File: config.mk
export PLATFORM = ihp-sg13g2
export DESIGN_NAME = rr_mux
export DESIGN_NICKNAME = d
export VERILOG_FILES = /design/src/rtl/mux_pkg.sv /design/src/rtl/rr_arbiter.sv /design/src/rtl/rr_mux.sv
export SDC_FILE = /design/constraint.sdc
export NUM_CORES = 1
export LEC_CHECK = 0
export ABC_AREA = 1
export BUFFER_PORTS_ARGS = -buffer_cell sg13g2_buf_2
export CORE_AREA = 18 18 81 84
export DETAILED_ROUTE_END_ITERATION = 6
export DIE_AREA = 0 0 99 102
export GPL_ROUTABILITY_DRIVEN = 0
export PLACE_DENSITY = 0.87
export SYNTH_ARGS = -nofsm -noshare
export SYNTH_HDL_FRONTEND = slang
export SYNTH_SLANG_ARGS = --single-unit
File: constraint.sdc
create_clock -name clk -period 3 [get_ports clk]
set_input_delay 0.3 -clock clk [delete_from_list [all_inputs] [get_ports clk]]
set_output_delay 0.3 -clock clk [all_outputs]
set_load 0.01 [all_outputs]
File: src/rtl/mux_pkg.sv
`default_nettype none
// ============================================================================
//  Module      : mux_pkg
//  Description : Shared constants, lock-FSM state type and a clog2 helper
//                for the rr_mux channel multiplexer.
//  Revision    : 1.0 - initial release
// ============================================================================
package mux_pkg;

    // Encoding of the rr_mux mode input
    localparam logic MODE_RR    = 1'b0;
    localparam logic MODE_FIXED = 1'b1;

    // Packet-lock FSM states
    typedef enum logic [0:0] {
        ST_ARB    = 1'b0,
        ST_LOCKED = 1'b1
    } lock_state_t;

    // Ceiling log2; only used for channel counts of two or more
    function automatic int clog2(input int n);
        int r;
        r = 0;
        while ((1 << r) < n) begin
            r = r + 1;
        end
        return r;
    endfunction

endpackage
`default_nettype wire

File: src/rtl/rr_arbiter.sv
`default_nettype none
// ============================================================================
//  Module      : rr_arbiter
//  Description : Combinational rotating-priority arbiter. Channel prio has
//                the highest priority, then prio+1, wrapping at NCH-1 to 0.
//                The grant is one-hot, or all-zero with no requests.
//                prio must be below NCH.
//  Revision    : 1.0 - initial release
// ============================================================================
module rr_arbiter #(
    parameter int NCH = 4,
    parameter int SW  = 2
) (
    input  logic [NCH-1:0] req,
    input  logic [SW-1:0]  prio,
    output logic [NCH-1:0] grant
);

    logic [NCH-1:0] w_rot;
    logic [NCH-1:0] w_first;

    // Rotate requests so that channel prio sits at bit 0
    assign w_rot   = NCH'({req, req} >> prio);

    // Keep only the lowest set bit of the rotated request vector
    assign w_first = w_rot & (~w_rot + NCH'(1));

    // Rotate the one-hot result back to absolute channel positions
    assign grant   = NCH'(({w_first, w_first} << prio) >> NCH);

endmodule
`default_nettype wire

File: src/rtl/rr_mux.sv
`default_nettype none
// ============================================================================
//  Module      : rr_mux
//  Description : NCH-channel, DW-bit registered multiplexer with valid/ready
//                handshakes. Arbitrates round-robin (mode=0) or takes an
//                explicit channel select (mode=1), and holds the chosen beat
//                in a one-deep output register.
//                Optional feature macro: RR_MUX_LOCK_EN - keeps the grant on
//                one channel until a beat with din_last=1 is accepted.
//  Revision    : 1.0 - initial release
// ============================================================================
module rr_mux
    import mux_pkg::*;
#(
    parameter int NCH = 4,
    parameter int DW  = 8,
    parameter int SW  = clog2(NCH)
) (
    input  logic              clk,
    input  logic              rst_n,
    input  logic              mode,
    input  logic [SW-1:0]     sel,
    input  logic [NCH-1:0]    din_valid,
    input  logic [NCH*DW-1:0] din,
    input  logic [NCH-1:0]    din_last,
    output logic [NCH-1:0]    din_ready,
    output logic              dout_valid,
    output logic [DW-1:0]     dout,
    output logic [SW-1:0]     dout_ch,
    input  logic              dout_ready
);

    logic [NCH-1:0] w_sel_mask;
    logic [NCH-1:0] w_req;
    logic [NCH-1:0] w_grant;
    logic [NCH-1:0] w_ready;
    logic           w_load;
    logic           w_acc;
    logic           w_adv;
    logic [SW-1:0]  w_acc_ch;
    logic [DW-1:0]  w_acc_data;
    logic [SW-1:0]  w_next_prio;

    logic [SW-1:0]  r_prio;
    logic           r_dout_valid;
    logic [DW-1:0]  r_dout;
    logic [SW-1:0]  r_dout_ch;

    // One-hot decode of sel; values of NCH and above select nothing
    generate
        for (genvar i = 0; i < NCH; i++) begin : g_sel
            assign w_sel_mask[i] = (sel == SW'(i));
        end
    endgenerate

`ifdef RR_MUX_LOCK_EN
    lock_state_t    r_state;
    logic [SW-1:0]  r_lock_ch;
    logic [NCH-1:0] w_lock_mask;
    logic           w_acc_last;

    // One-hot decode of the locked channel
    generate
        for (genvar i = 0; i < NCH; i++) begin : g_lock
            assign w_lock_mask[i] = (r_lock_ch == SW'(i));
        end
    endgenerate
`else
    // din_last has no function without the packet lock
    logic w_unused_last;
    assign w_unused_last = ^din_last;
`endif

    // Requests seen by the arbiter: all channels, the selected one, or the locked one
    always_comb begin
        w_req = din_valid;
        if (mode == MODE_FIXED) begin
            w_req = din_valid & w_sel_mask;
        end
`ifdef RR_MUX_LOCK_EN
        if (r_state == ST_LOCKED) begin
            w_req = din_valid & w_lock_mask;
        end
`endif
    end

    rr_arbiter #(
        .NCH (NCH),
        .SW  (SW)
    ) u_arb (
        .req   (w_req),
        .prio  (r_prio),
        .grant (w_grant)
    );

    // The register can take a new beat when empty or draining this cycle
    assign w_load    = !r_dout_valid || dout_ready;
    assign w_ready   = w_grant & {NCH{w_load & rst_n}};
    assign w_acc     = |w_ready;
    assign din_ready = w_ready;

    // Encode the granted channel and pick its data (and last flag)
    always_comb begin
        w_acc_ch   = '0;
        w_acc_data = '0;
`ifdef RR_MUX_LOCK_EN
        w_acc_last = 1'b0;
`endif
        for (int i = 0; i < NCH; i++) begin
            if (w_grant[i]) begin
                w_acc_ch   = SW'(i);
                w_acc_data = din[i*DW +: DW];
`ifdef RR_MUX_LOCK_EN
                w_acc_last = din_last[i];
`endif
            end
        end
    end

    // Next priority is the channel after the one accepted, modulo NCH
    assign w_next_prio = (w_acc_ch == SW'(NCH - 1)) ? '0 : w_acc_ch + SW'(1);

`ifdef RR_MUX_LOCK_EN
    // Rotate only at packet boundaries; a single-beat packet in fixed mode leaves prio alone
    assign w_adv = w_acc && w_acc_last && ((mode == MODE_RR) || (r_state == ST_LOCKED));
`else
    assign w_adv = w_acc && (mode == MODE_RR);
`endif

    // Output register and round-robin pointer
    always_ff @(posedge clk or negedge rst_n) begin
        if (!rst_n) begin
            r_dout_valid <= 1'b0;
            r_dout       <= '0;
            r_dout_ch    <= '0;
            r_prio       <= '0;
        end else begin
            if (w_acc) begin
                r_dout_valid <= 1'b1;
                r_dout       <= w_acc_data;
                r_dout_ch    <= w_acc_ch;
            end else if (dout_ready) begin
                r_dout_valid <= 1'b0;
            end
            if (w_adv) begin
                r_prio <= w_next_prio;
            end
        end
    end

`ifdef RR_MUX_LOCK_EN
    // Packet lock: stay on a channel from its first non-last beat until its last beat
    always_ff @(posedge clk or negedge rst_n) begin
        if (!rst_n) begin
            r_state   <= ST_ARB;
            r_lock_ch <= '0;
        end else begin
            case (r_state)
                ST_ARB: begin
                    if (w_acc && !w_acc_last) begin
                        r_state   <= ST_LOCKED;
                        r_lock_ch <= w_acc_ch;
                    end
                end
                ST_LOCKED: begin
                    if (w_acc && w_acc_last) begin
                        r_state <= ST_ARB;
                    end
                end
                default: r_state <= ST_ARB;
            endcase
        end
    end
`endif

    assign dout_valid = r_dout_valid;
    assign dout       = r_dout;
    assign dout_ch    = r_dout_ch;

endmodule
`default_nettype wire
# Word-level counts from Yosys, hierarchy flattened
# Cells that the tools add are included.
[classes]
addsub = 2
n_eq_ne = 4
shifts = 2
n_mux = 11
n_bitwise = 6
n_reduce_logical = 6
[ops]
columns = ["op", "n"]
rows = [
  ["8-bit 2-to-1 mux", 4],
  ["4-bit AND", 3],
  ["8-bit by 2-bit left shift with 8-bit output", 1],
  ["8-bit by 2-bit >> shifter with 4-bit output", 1],
  ["2-bit == test, second input constant", 3],
  ["2-bit 2-to-1 mux", 3],
  ["4-bit by 1-bit adder with 4-bit output, second input constant", 1],
  ["4-bit 2-to-1 mux", 1],
  ["4-bit inverter", 1],
  ["4-bit OR reduction", 1],
  ["1-bit 2-to-1 mux", 3],
  ["2-bit by 1-bit adder with 2-bit output, second input constant", 1],
  ["2-bit by 1-bit == test with 1-bit output, second input constant", 1],
  ["2-bit zero test", 1],
  ["2-bit nonzero test", 1],
  ["1-bit AND", 1],
  ["1-bit logical AND", 1],
  ["1-bit zero test", 1],
  ["1-bit logical OR", 1],
  ["1-bit inverter", 1],
]
[word_totals]
ff_bits = 13
in_bits = 46
out_inout_bits = 15
word_cells = 35

# Depth between registers and ports, before layout
# Gate-level depths: netlist (run 1).
[logic_depth]
depth_word = 13
ltp_mapped = 18

# By module
# Synthesis (run 1) repeated with hierarchy kept, for this count alone.
[unflattened]
cells_unflattened = 196
hier_area_um2 = 2249.9
[by_module_without_submodules]
columns = ["module", "instances", "cells_per_inst", "area_each_um2"]
rows = [
  ["rr_mux", 1, 142, 1727.3],
  ["rr_arbiter", 1, 54, 522.5],
]

# Worst setup path after synthesis (run 1)
# OpenSTA, ideal clock, no wires.
[synth_path]
kind = "input-to-reg"
start = "in sel[0]"
end = "reg r_dout_ch[0] (netlist: dout_ch[0])"
setup_time_ns = 0.128
arrival_ns = 1.357
slack_ns = 1.515
stages = 16
path_buffers = 1
cell_sequence = "inv_2 -> nand2_2 -> nand2_2 -> nand3_1 -> nand2_1 -> nand2_1 -> nand2_2 -> nand2_2 -> o21ai_1 -> nand2_1 -> nand2_2 -> nor2_2 -> nand2_2 -> nand2_2 -> buf_8 -> o21ai_1"
[synth_via]
elab_chain_cells = 11
word_cells_on_any_way = 16
cone_classes = "add/sub: 1; eq/ne: 3; shift: 2; mux: 4; bitwise: 4; reduce/logical: 2"
[synth_rtl]
columns = ["item", "line_no", "source"]
rows = [
  ["start, declared", "rr_mux.sv:22", "input logic [SW-1:0] sel,"],
  ["2-bit by 1-bit == test with 1-bit output (tied with other cells)", "rr_mux.sv:52", "assign w_sel_mask[i] = (sel == SW'(i));"],
  ["4-bit AND *", "rr_mux.sv:78", "w_req = din_valid & w_sel_mask;"],
  ["4-bit 2-to-1 mux *", "rr_mux.sv:77", "if (mode == MODE_FIXED) begin"],
  ["8-bit by 2-bit >> shifter with 4-bit output *", "rr_arbiter.sv:23", "assign w_rot = NCH'({req, req} >> prio);"],
  ["4-bit inverter", "rr_arbiter.sv:26", "assign w_first = w_rot & (~w_rot + NCH'(1));"],
  ["4-bit by 1-bit adder with 4-bit output", "rr_arbiter.sv:26", ""],
  ["4-bit AND *", "rr_arbiter.sv:26", ""],
  ["8-bit by 2-bit left shift with 8-bit output *", "rr_arbiter.sv:29", "assign grant = NCH'(({w_first, w_first} << prio) >> NCH);"],
  ["1-bit 2-to-1 mux", "rr_mux.sv:110", "if (w_grant[i]) begin"],
  ["2-bit 2-to-1 mux (2 in a row)", "rr_mux.sv:110", ""],
  ["end signal, assigned", "rr_mux.sv:141", "r_dout_ch <= w_acc_ch;"],
  ["end, declared", "rr_mux.sv:47", "logic [SW-1:0] r_dout_ch;"],
]
# Every way passes the cells marked *; elsewhere a longest branch is shown, timed or not.
# A chain may end at the register's enable or synchronous reset.

# Worst setup path after layout (run 1)
[layout_path]
start = "reg r_prio[0]"
end = "reg r_dout[3] (netlist: dout[3])"
[layout_via]
elab_chain_cells = 9
word_cells_on_any_way = 11
cone_classes = "add/sub: 1; shift: 2; mux: 4; bitwise: 3; reduce/logical: 1"
[layout_rtl]
columns = ["item", "line_no", "source"]
rows = [
  ["start, declared", "rr_mux.sv:44", "logic [SW-1:0] r_prio;"],
  ["start signal, assigned", "rr_mux.sv:146", "r_prio <= w_next_prio;"],
  ["8-bit by 2-bit >> shifter with 4-bit output", "rr_arbiter.sv:23", ""],
  ["4-bit inverter", "rr_arbiter.sv:26", ""],
  ["4-bit by 1-bit adder with 4-bit output", "rr_arbiter.sv:26", ""],
  ["4-bit AND", "rr_arbiter.sv:26", ""],
  ["8-bit by 2-bit left shift with 8-bit output *", "rr_arbiter.sv:29", ""],
  ["8-bit 2-to-1 mux (4 in a row)", "rr_mux.sv:110", ""],
  ["end signal, assigned", "rr_mux.sv:140", "r_dout <= w_acc_data;"],
  ["end, declared", "rr_mux.sv:46", "logic [DW-1:0] r_dout;"],
]
# Marked as above.

==> results of run 1 <==
[routing by layer]
metal / share of wire [%] / global-route usage [%] / wire length [um] / vias to the layer above
Metal4: 2.3 / 0 / 109 / 0
Metal3: 47 / 10.8 / 2210 / 28
Metal5: 0 / 0 / 0 / -
Metal1: - / - / - / 679
Metal2: 51 / 16.5 / 2380 / 528
[sequential cells by signal, indices dropped and copies added, names as in the netlist]
name / count
dout: 8
dout_ch: 2
r_prio: 2
dout_valid: 1
[power groups by stage]
| stage | Clock (uW) | Combinational, uW | Sequential (uW) |
|---|---|---|---|
| detailed placement | 0 | 643 | 391 |
| global placement | 0 | 628 | 391 |
| floorplan | 0 | 442 | 399 |
| finish | 53.5 | 646 | 387 |
| global route | 61.0 | 726 | 394 |
| CTS | 55.5 | 643 | 387 |
[cells by family (layout without fill, tap and decap cells)]
family,Yosys count,count (layout),synth area share (%)
AOI/OAI and AO/OA,28,28,14.8
buffers and inverters,12,80,6.38
DFF,13,13,33.4
and+or+nand+nor,105,105,45.4
[area by class of cell]
cell class / count / area [um^2]
fillers: 242 / 1540
multi-input cells: 133 / 1150
repair buffers: 67 / 588
inverters: 9 / 65.3
clock buffers: 3 / 27.2
clock inverters: 1 / 5.44
flip-flops and latches: 13 / 637
[metrics by stage]
stage | hold slack (ns) | std cells | total power [uW] | setup slack (ns)
floorplan | 0.292 | 158 | 841 | 1.51
global placement | 0.277 | 222 | 1020 | 1.20
detailed placement | 0.282 | 222 | 1030 | 1.17
CTS | 0.267 | 226 | 1090 | 1.14
global route | 0.267 | 226 | 1180 | 0.896
finish | 0.273 | 226 | 1090 | 1.14
[cells in the mapped netlist, drive strengths merged]
cell / instances / area (um^2)
nand3b: 1 / 12.7
nand4: 1 / 10.9
nand2: 77 / 610
nor2: 6 / 50.8
a22oi: 16 / 174
a21oi: 7 / 63.5
dfrbpq: 13 / 637
buf: 3 / 56.2
nand3: 20 / 181
inv: 9 / 65.3
o21ai: 5 / 45.4
[worst max path at each step]
stage / start / endpoint / slack [ns] / depth (start not counted)
detailed placement: sel[1] / dout[3]$_DFFE_PN0P_ / 1.17 / 19
floorplan: sel[0] / dout_ch[0]$_DFFE_PN0P_ / 1.51 / 16
global route: r_prio[0]$_DFFE_PN0P_ / dout[3]$_DFFE_PN0P_ / 0.90 / 18
finish: r_prio[0]$_DFFE_PN0P_ / dout[3]$_DFFE_PN0P_ / 1.14 / 18
global placement: sel[0] / dout[3]$_DFFE_PN0P_ / 1.20 / 19
CTS: r_prio[0]$_DFFE_PN0P_ / dout[3]$_DFFE_PN0P_ / 1.14 / 18
[cells in the final DEF, fill, tap and decap left out]
| cell | instances |
|---|---|
| nand4_1 | 1 |
| nor2_2 | 2 |
| nand3_1 | 20 |
| dfrbpq_1 | 13 |
| nand2_2 | 14 |
| buf_2 | 59 |
| a21oi_1 | 7 |
| a22oi_1 | 16 |
| nand2_1 | 63 |
| nand3b_1 | 1 |
| o21ai_1 | 5 |
| inv_2 | 3 |
| inv_1 | 5 |
| nor2_1 | 4 |
| inv_4 | 2 |
| buf_1 | 11 |
==> flow_summary_export.csv, run 1 <==
group,metric,value,unit
status,run_status,"completed",
yosys,synth-seq-cells,13,
setup_path,cp.buffers_inverters,4,
clocking,cts_buffers,3,
setup_path,cp_max_fo,8,
min_path,whs_path_depth,2,
setup_path,cp.arrival,1.91,ns
detailed_routing,drc_errors,0,
yosys,synth_fp_nets,204,
yosys,synth_area,1910,um^2
floorplanning,boundaryPins,61,
global_route,grt-ovfl-total,0,
detailed_routing,firstDrtPassIters,4,
setup_path,ff2ff_setup_slack,1.14,ns
setup_path,crit_type,"register to register",
setup_path,end_kind,"register",
global_route,grt_usage,6.71,%
setup_path,crit_chain,"buf_1, inv_2, nand3_1, nand2_1, nand2_1, nand2_1, nor2_1, nand2_1, nand2_1, nand3_1, nand2_2, nor2_2, nand2_2, nand2_2, inv_4, buf_1, nand2_1, nand2_1",
clocking,insertion_delay,0.17,ns
sta,slew_headroom,89.1,%
yosys,avgSynthCellArea,12.1,um^2
detailed_routing,drt-total-wl,4700,um
min_path,worstHoldStart,"dout_ready",
floorplanning,die_height,102,um
clocking,h-tree-depth,1,
floorplanning,row_count,17,
global_route,grt_antenna_before_repair,0,
setup_path,path_common_cell,"nand2_1",
sta,min_period,1.86,ns
yosys,syn_inst,158,
clocking,cts_tree,"built",
clocking,cts_max_path_buffers,2,
finish,antenna_cells,0,
sta,drv_fanout,0,
sta,timing.fmax,537,MHz
global_route,grt_max_degree,9,
finish,drive_gt1_share,35.4,%
placement,placed_cell_area,2440,um^2
setup_path,cp_slowest_stage_delay,0.23,ns
power,peakVddDrop,10300,uV
power,seqPwrFrac,35.6,%
sta,worst_slew_pin_slew,0.274,ns
sta,tns,0,ns
clocking,ctsResizeCount,0,
finish,final_nets,273,
job,maxCapViolations,0,
global_route,grt_pass1_vias,1271,
power,p_int,621,uW
detailed_routing,drtIter0Drc,105,
power,p_sw,465,uW
floorplanning,initial_utilization,47.6,%
clocking,cts_hold_buffers,0,
clocking,post-cts-setup-buffers,0,
floorplanning,n_tap_cell,0,
floorplanning,die-width,99,um
clocking,clkTransAtPathRegs,0.07,ns
power,switching_share,42.8,%
setup_path,crit_path_start_kind,"register",
sta,rsz0062_at_grt,"no",
finish,area_growth,29.6,%
setup_path,crit_required,3.05,ns
power,p_comb_share,59.5,%
power,pwr-share-clk,4.9,%
power,power_density,439,nW/um^2
min_path,hold_path.class,"primary input to register",
setup_path,worst_path_max_delay_cell,"dfrbpq_1",
detailed_routing,ant_nets,0,
detailed_routing,via_per_inst,5.46,
power,power_leakage,0.106,uW
detailed_routing,vias,1235,
sta,skew,0.00645,ns
sta,slew_violations,0,
min_path,min_to,"dout_valid$_DFFE_PN0P_",
sta,final-setup-viol-count,0,
clocking,cts.sinks,13,
setup_path,rr_worst_depth,18,
yosys,ys_warn_count,1,
sta,final-hold-violation-count,0,
placement,port_buffers,56,
setup_path,r2r_start,"r_prio[0]$_DFFE_PN0P_",
yosys,seq_area_frac_synth,33.4,%
setup_path,cp_top_family,"simple AND/OR/NAND/NOR gates",
finish,fin_area,2470,um^2
floorplanning,dieArea,10100,um^2
detailed_routing,routedWlPerCell,20.8,um
finish,utilization,61.6,%
yosys,yosysUniqueCellTypes,16,
clocking,clk_root_buffer_cell,"buf_2",
setup_path,regToRegEndpoint,"dout[3]$_DFFE_PN0P_",
floorplanning,design.core.area,4010,um^2
placement,dp_hpwl,4120,um
sta,period_share,62.1,%
global_route,grt_pass1_wl,7640,um
Note: power is estimated with default switching activity, not from simulation.
==> run 2, diff against run 1 <==
--- a/config.mk
+++ b/config.mk
@@ -7,11 +7,10 @@
 export LEC_CHECK = 0
 export ABC_AREA = 1
 export BUFFER_PORTS_ARGS = -buffer_cell sg13g2_buf_2
-export CORE_AREA = 18 18 81 84
+export CORE_UTILIZATION = 47
 export DETAILED_ROUTE_END_ITERATION = 6
-export DIE_AREA = 0 0 99 102
 export GPL_ROUTABILITY_DRIVEN = 0
-export PLACE_DENSITY = 0.87
+export PLACE_DENSITY = 0.84
 export SYNTH_ARGS = -nofsm -noshare
 export SYNTH_HDL_FRONTEND = slang
 export SYNTH_SLANG_ARGS = --single-unit
==> constraint.sdc (replaced) <==
create_clock -name clk -period 1.9 [get_ports clk]
set_input_delay 0.19 -clock clk [delete_from_list [all_inputs] [get_ports clk]]
set_output_delay 0.19 -clock clk [all_outputs]
set_load 0.01 [all_outputs]
==> run 2 against run 1 <==
Net effect:
- maximum frequency up 10%
- clock power up 66%
- clock-buffer cell count unchanged
- sequential share of layout area down 0.094 points
- largest power group unchanged
==> flow_summary_export.csv, run 2 (synthesis results as in run 1) <==
group,metric,value,unit
setup_path,rr_worst_depth,14,
finish,antenna_cells,0,
power,power_density,702,nW/um^2
setup_path,cp_max_fo,7,
setup_path,cp.arrival,1.73,ns
clocking,cts_max_path_buffers,2,
setup_path,critical_path.startpoint,"r_prio[0]$_DFFE_PN0P_",
setup_path,ff2ff_setup_slack,0.21,ns
setup_path,path_depth,14,
global_route,grt_max_degree,9,
placement,port_buffers,56,
clocking,insertion_delay,0.18,ns
floorplanning,dieArea,9740,um^2
job,maxCapViolations,0,
sta,rsz0062_at_grt,"no",
power,power_leakage,0.0941,uW
finish,area_growth,30.1,%
floorplanning,row_count,16,
floorplanning,die_height,98.7,um
sta,min_period,1.69,ns
floorplanning,boundaryPins,61,
sta,tns,0,ns
global_route,grt_usage,7.34,%
setup_path,end_kind,"register",
setup_path,path_common_cell,"nand2_2",
setup_path,regToRegEndpoint,"dout_ch[0]$_DFFE_PN0P_",
global_route,grt-ovfl-total,0,
sta,skew,0.0121,ns
sta,final-setup-viol-count,0,
placement,dp_hpwl,4380,um
finish,final_nets,274,
detailed_routing,routedWlPerCell,22.7,um
clocking,cts.sinks,13,
setup_path,crit_type,"register to register",
detailed_routing,wl_metal3,2150,um
floorplanning,n_tap_cell,0,
clocking,cts_hold_buffers,0,
setup_path,cp.buffers_inverters,2,
min_path,hold_path.class,"primary input to register",
sta,timing.fmax,593,MHz
global_route,grt_antenna_before_repair,0,
setup_path,cp_slowest_stage_delay,0.25,ns
detailed_routing,vias,1305,
power,peakVddDrop,8350,uV
detailed_routing,ant_nets,0,
finish,mostFrequentLayoutCells,"nand2_1 (63), buf_2 (60), nand3_1 (20), a22oi_1 (16), nand2_2 (14)",
detailed_routing,wl_metal2,2750,um
status,run_status,"completed",
clocking,cts_tree,"built",
power,total_power,1740,uW
clocking,h-tree-depth,1,
finish,layout_commonest_cell,"nand2_1",
sta,worst_slew_pin_slew,0.270,ns
setup_path,r2r_start,"r_prio[0]$_DFFE_PN0P_",
floorplanning,design.core.area,3830,um^2
detailed_routing,drc_errors,0,
setup_path,cp-endpoint,"dout_ch[0]$_DFFE_PN0P_",
detailed_routing,via_per_inst,5.75,
setup_path,crit_required,1.94,ns
global_route,grt_pass1_wl,7930,um
detailed_routing,firstDrtPassIters,4,
clocking,cts_buffers,3,
floorplanning,initial_utilization,49.8,%
finish,largest_reg_flops,8,
sta,drv_fanout,0,
setup_path,crit_chain,"inv_2, nand3_1, nand2_1, nand2_1, nand2_2, nand2_2, o21ai_1, nand2_1, nand2_2, nor2_2, nand2_2, nand2_2, buf_1, o21ai_1",
setup_path,cp_top_family,"simple AND/OR/NAND/NOR gates",
detailed_routing,wl_metal4,248,um
detailed_routing,drtIter0Drc,86,
sta,final-hold-violation-count,0,
detailed_routing,drt-total-wl,5140,um
sta,slew_headroom,89.2,%
clocking,clkTransAtPathRegs,0.07,ns
setup_path,crit_path_start_kind,"register",
global_route,grt_pass1_vias,1323,
clocking,clk_root_buffer_cell,"buf_2",
finish,drive_gt1_share,35.7,%
floorplanning,die-width,98.7,um
min_path,whs_path_depth,2,
sta,period_share,88.8,%
sta,slew_violations,0,
setup_path,worst_path_max_delay_cell,"dfrbpq_1",
[run 2: layout make-up]
| class | count | area, um^2 |
|---|---|---|
| clock inverters | 1 | 5.44 |
| repair buffers | 68 | 597 |
| fillers | 229 | 1350 |
| multi-input cells | 133 | 1150 |
| clock buffers | 3 | 27.2 |
| inverters | 9 | 65.3 |
| flip-flops and latches | 13 | 637 |
[run 2: worst min-delay path by stage]
stage                                      start                endpoint
after detailed placement     dout[2]$_DFFE_PN0P_     dout[2]$_DFFE_PN0P_
after floorplan                       dout_ready  dout_valid$_DFFE_PN0P_
after CTS                             dout_ready  dout_valid$_DFFE_PN0P_
after global routing                  dout_ready  dout_valid$_DFFE_PN0P_
final                                 dout_ready  dout_valid$_DFFE_PN0P_
after global placement    dout_ch[0]$_DFFE_PN0P_  dout_ch[0]$_DFFE_PN0P_
[run 2: power by group]
part           switching, uW  total (uW)  internal [uW]
combinational            644        1040            391
sequential              55.8         618            562
clock                   55.3        88.7           33.4
total                    755        1740            987
[run 2: metrics by stage]
step / hold slack [ns] / setup slack [ns] / std cells / util, % / cell area [um^2]
global route: 0.146 / 0.0222 / 227 / 64.7 / 2480
finish: 0.173 / 0.213 / 227 / 64.7 / 2480
floorplan: 0.272 / 0.523 / 158 / - / 1910
CTS: 0.165 / 0.186 / 226 / 64.5 / 2470
detailed placement: 0.285 / 0.151 / 222 / 63.6 / 2440
global placement: 0.278 / 0.255 / 222 / 63.6 / 2440
[run 2: worst reg2reg max path: stages, from the launching register on]
cell and delay, ns:
dfrbpq_1 0.25, inv_2 0.10, nand3_1 0.15, nand2_1 0.08
nand2_1 0.07, nand2_2 0.05, nand2_2 0.05, o21ai_1 0.15
nand2_1 0.13, nand2_2 0.07, nor2_2 0.04, nand2_2 0.05
nand2_2 0.13, buf_1 0.16, o21ai_1 0.10
[run 2: repair_timing]
item | in CTS | in global routing
setup endpoints to repair | 0 | 5
setup buffers | 0 | 1
resized for setup | 0 | 1
endpoints found under the hold margin | 0 | 0
[run 2: routing by layer]
metal	vias to the layer above	global-route usage (%)	part of all wire, %
Metal1	683	-	-
Metal2	570	18.5	53
Metal4	2	0.205	4.8
Metal5	-	0	0.019
Metal3	50	11.5	42
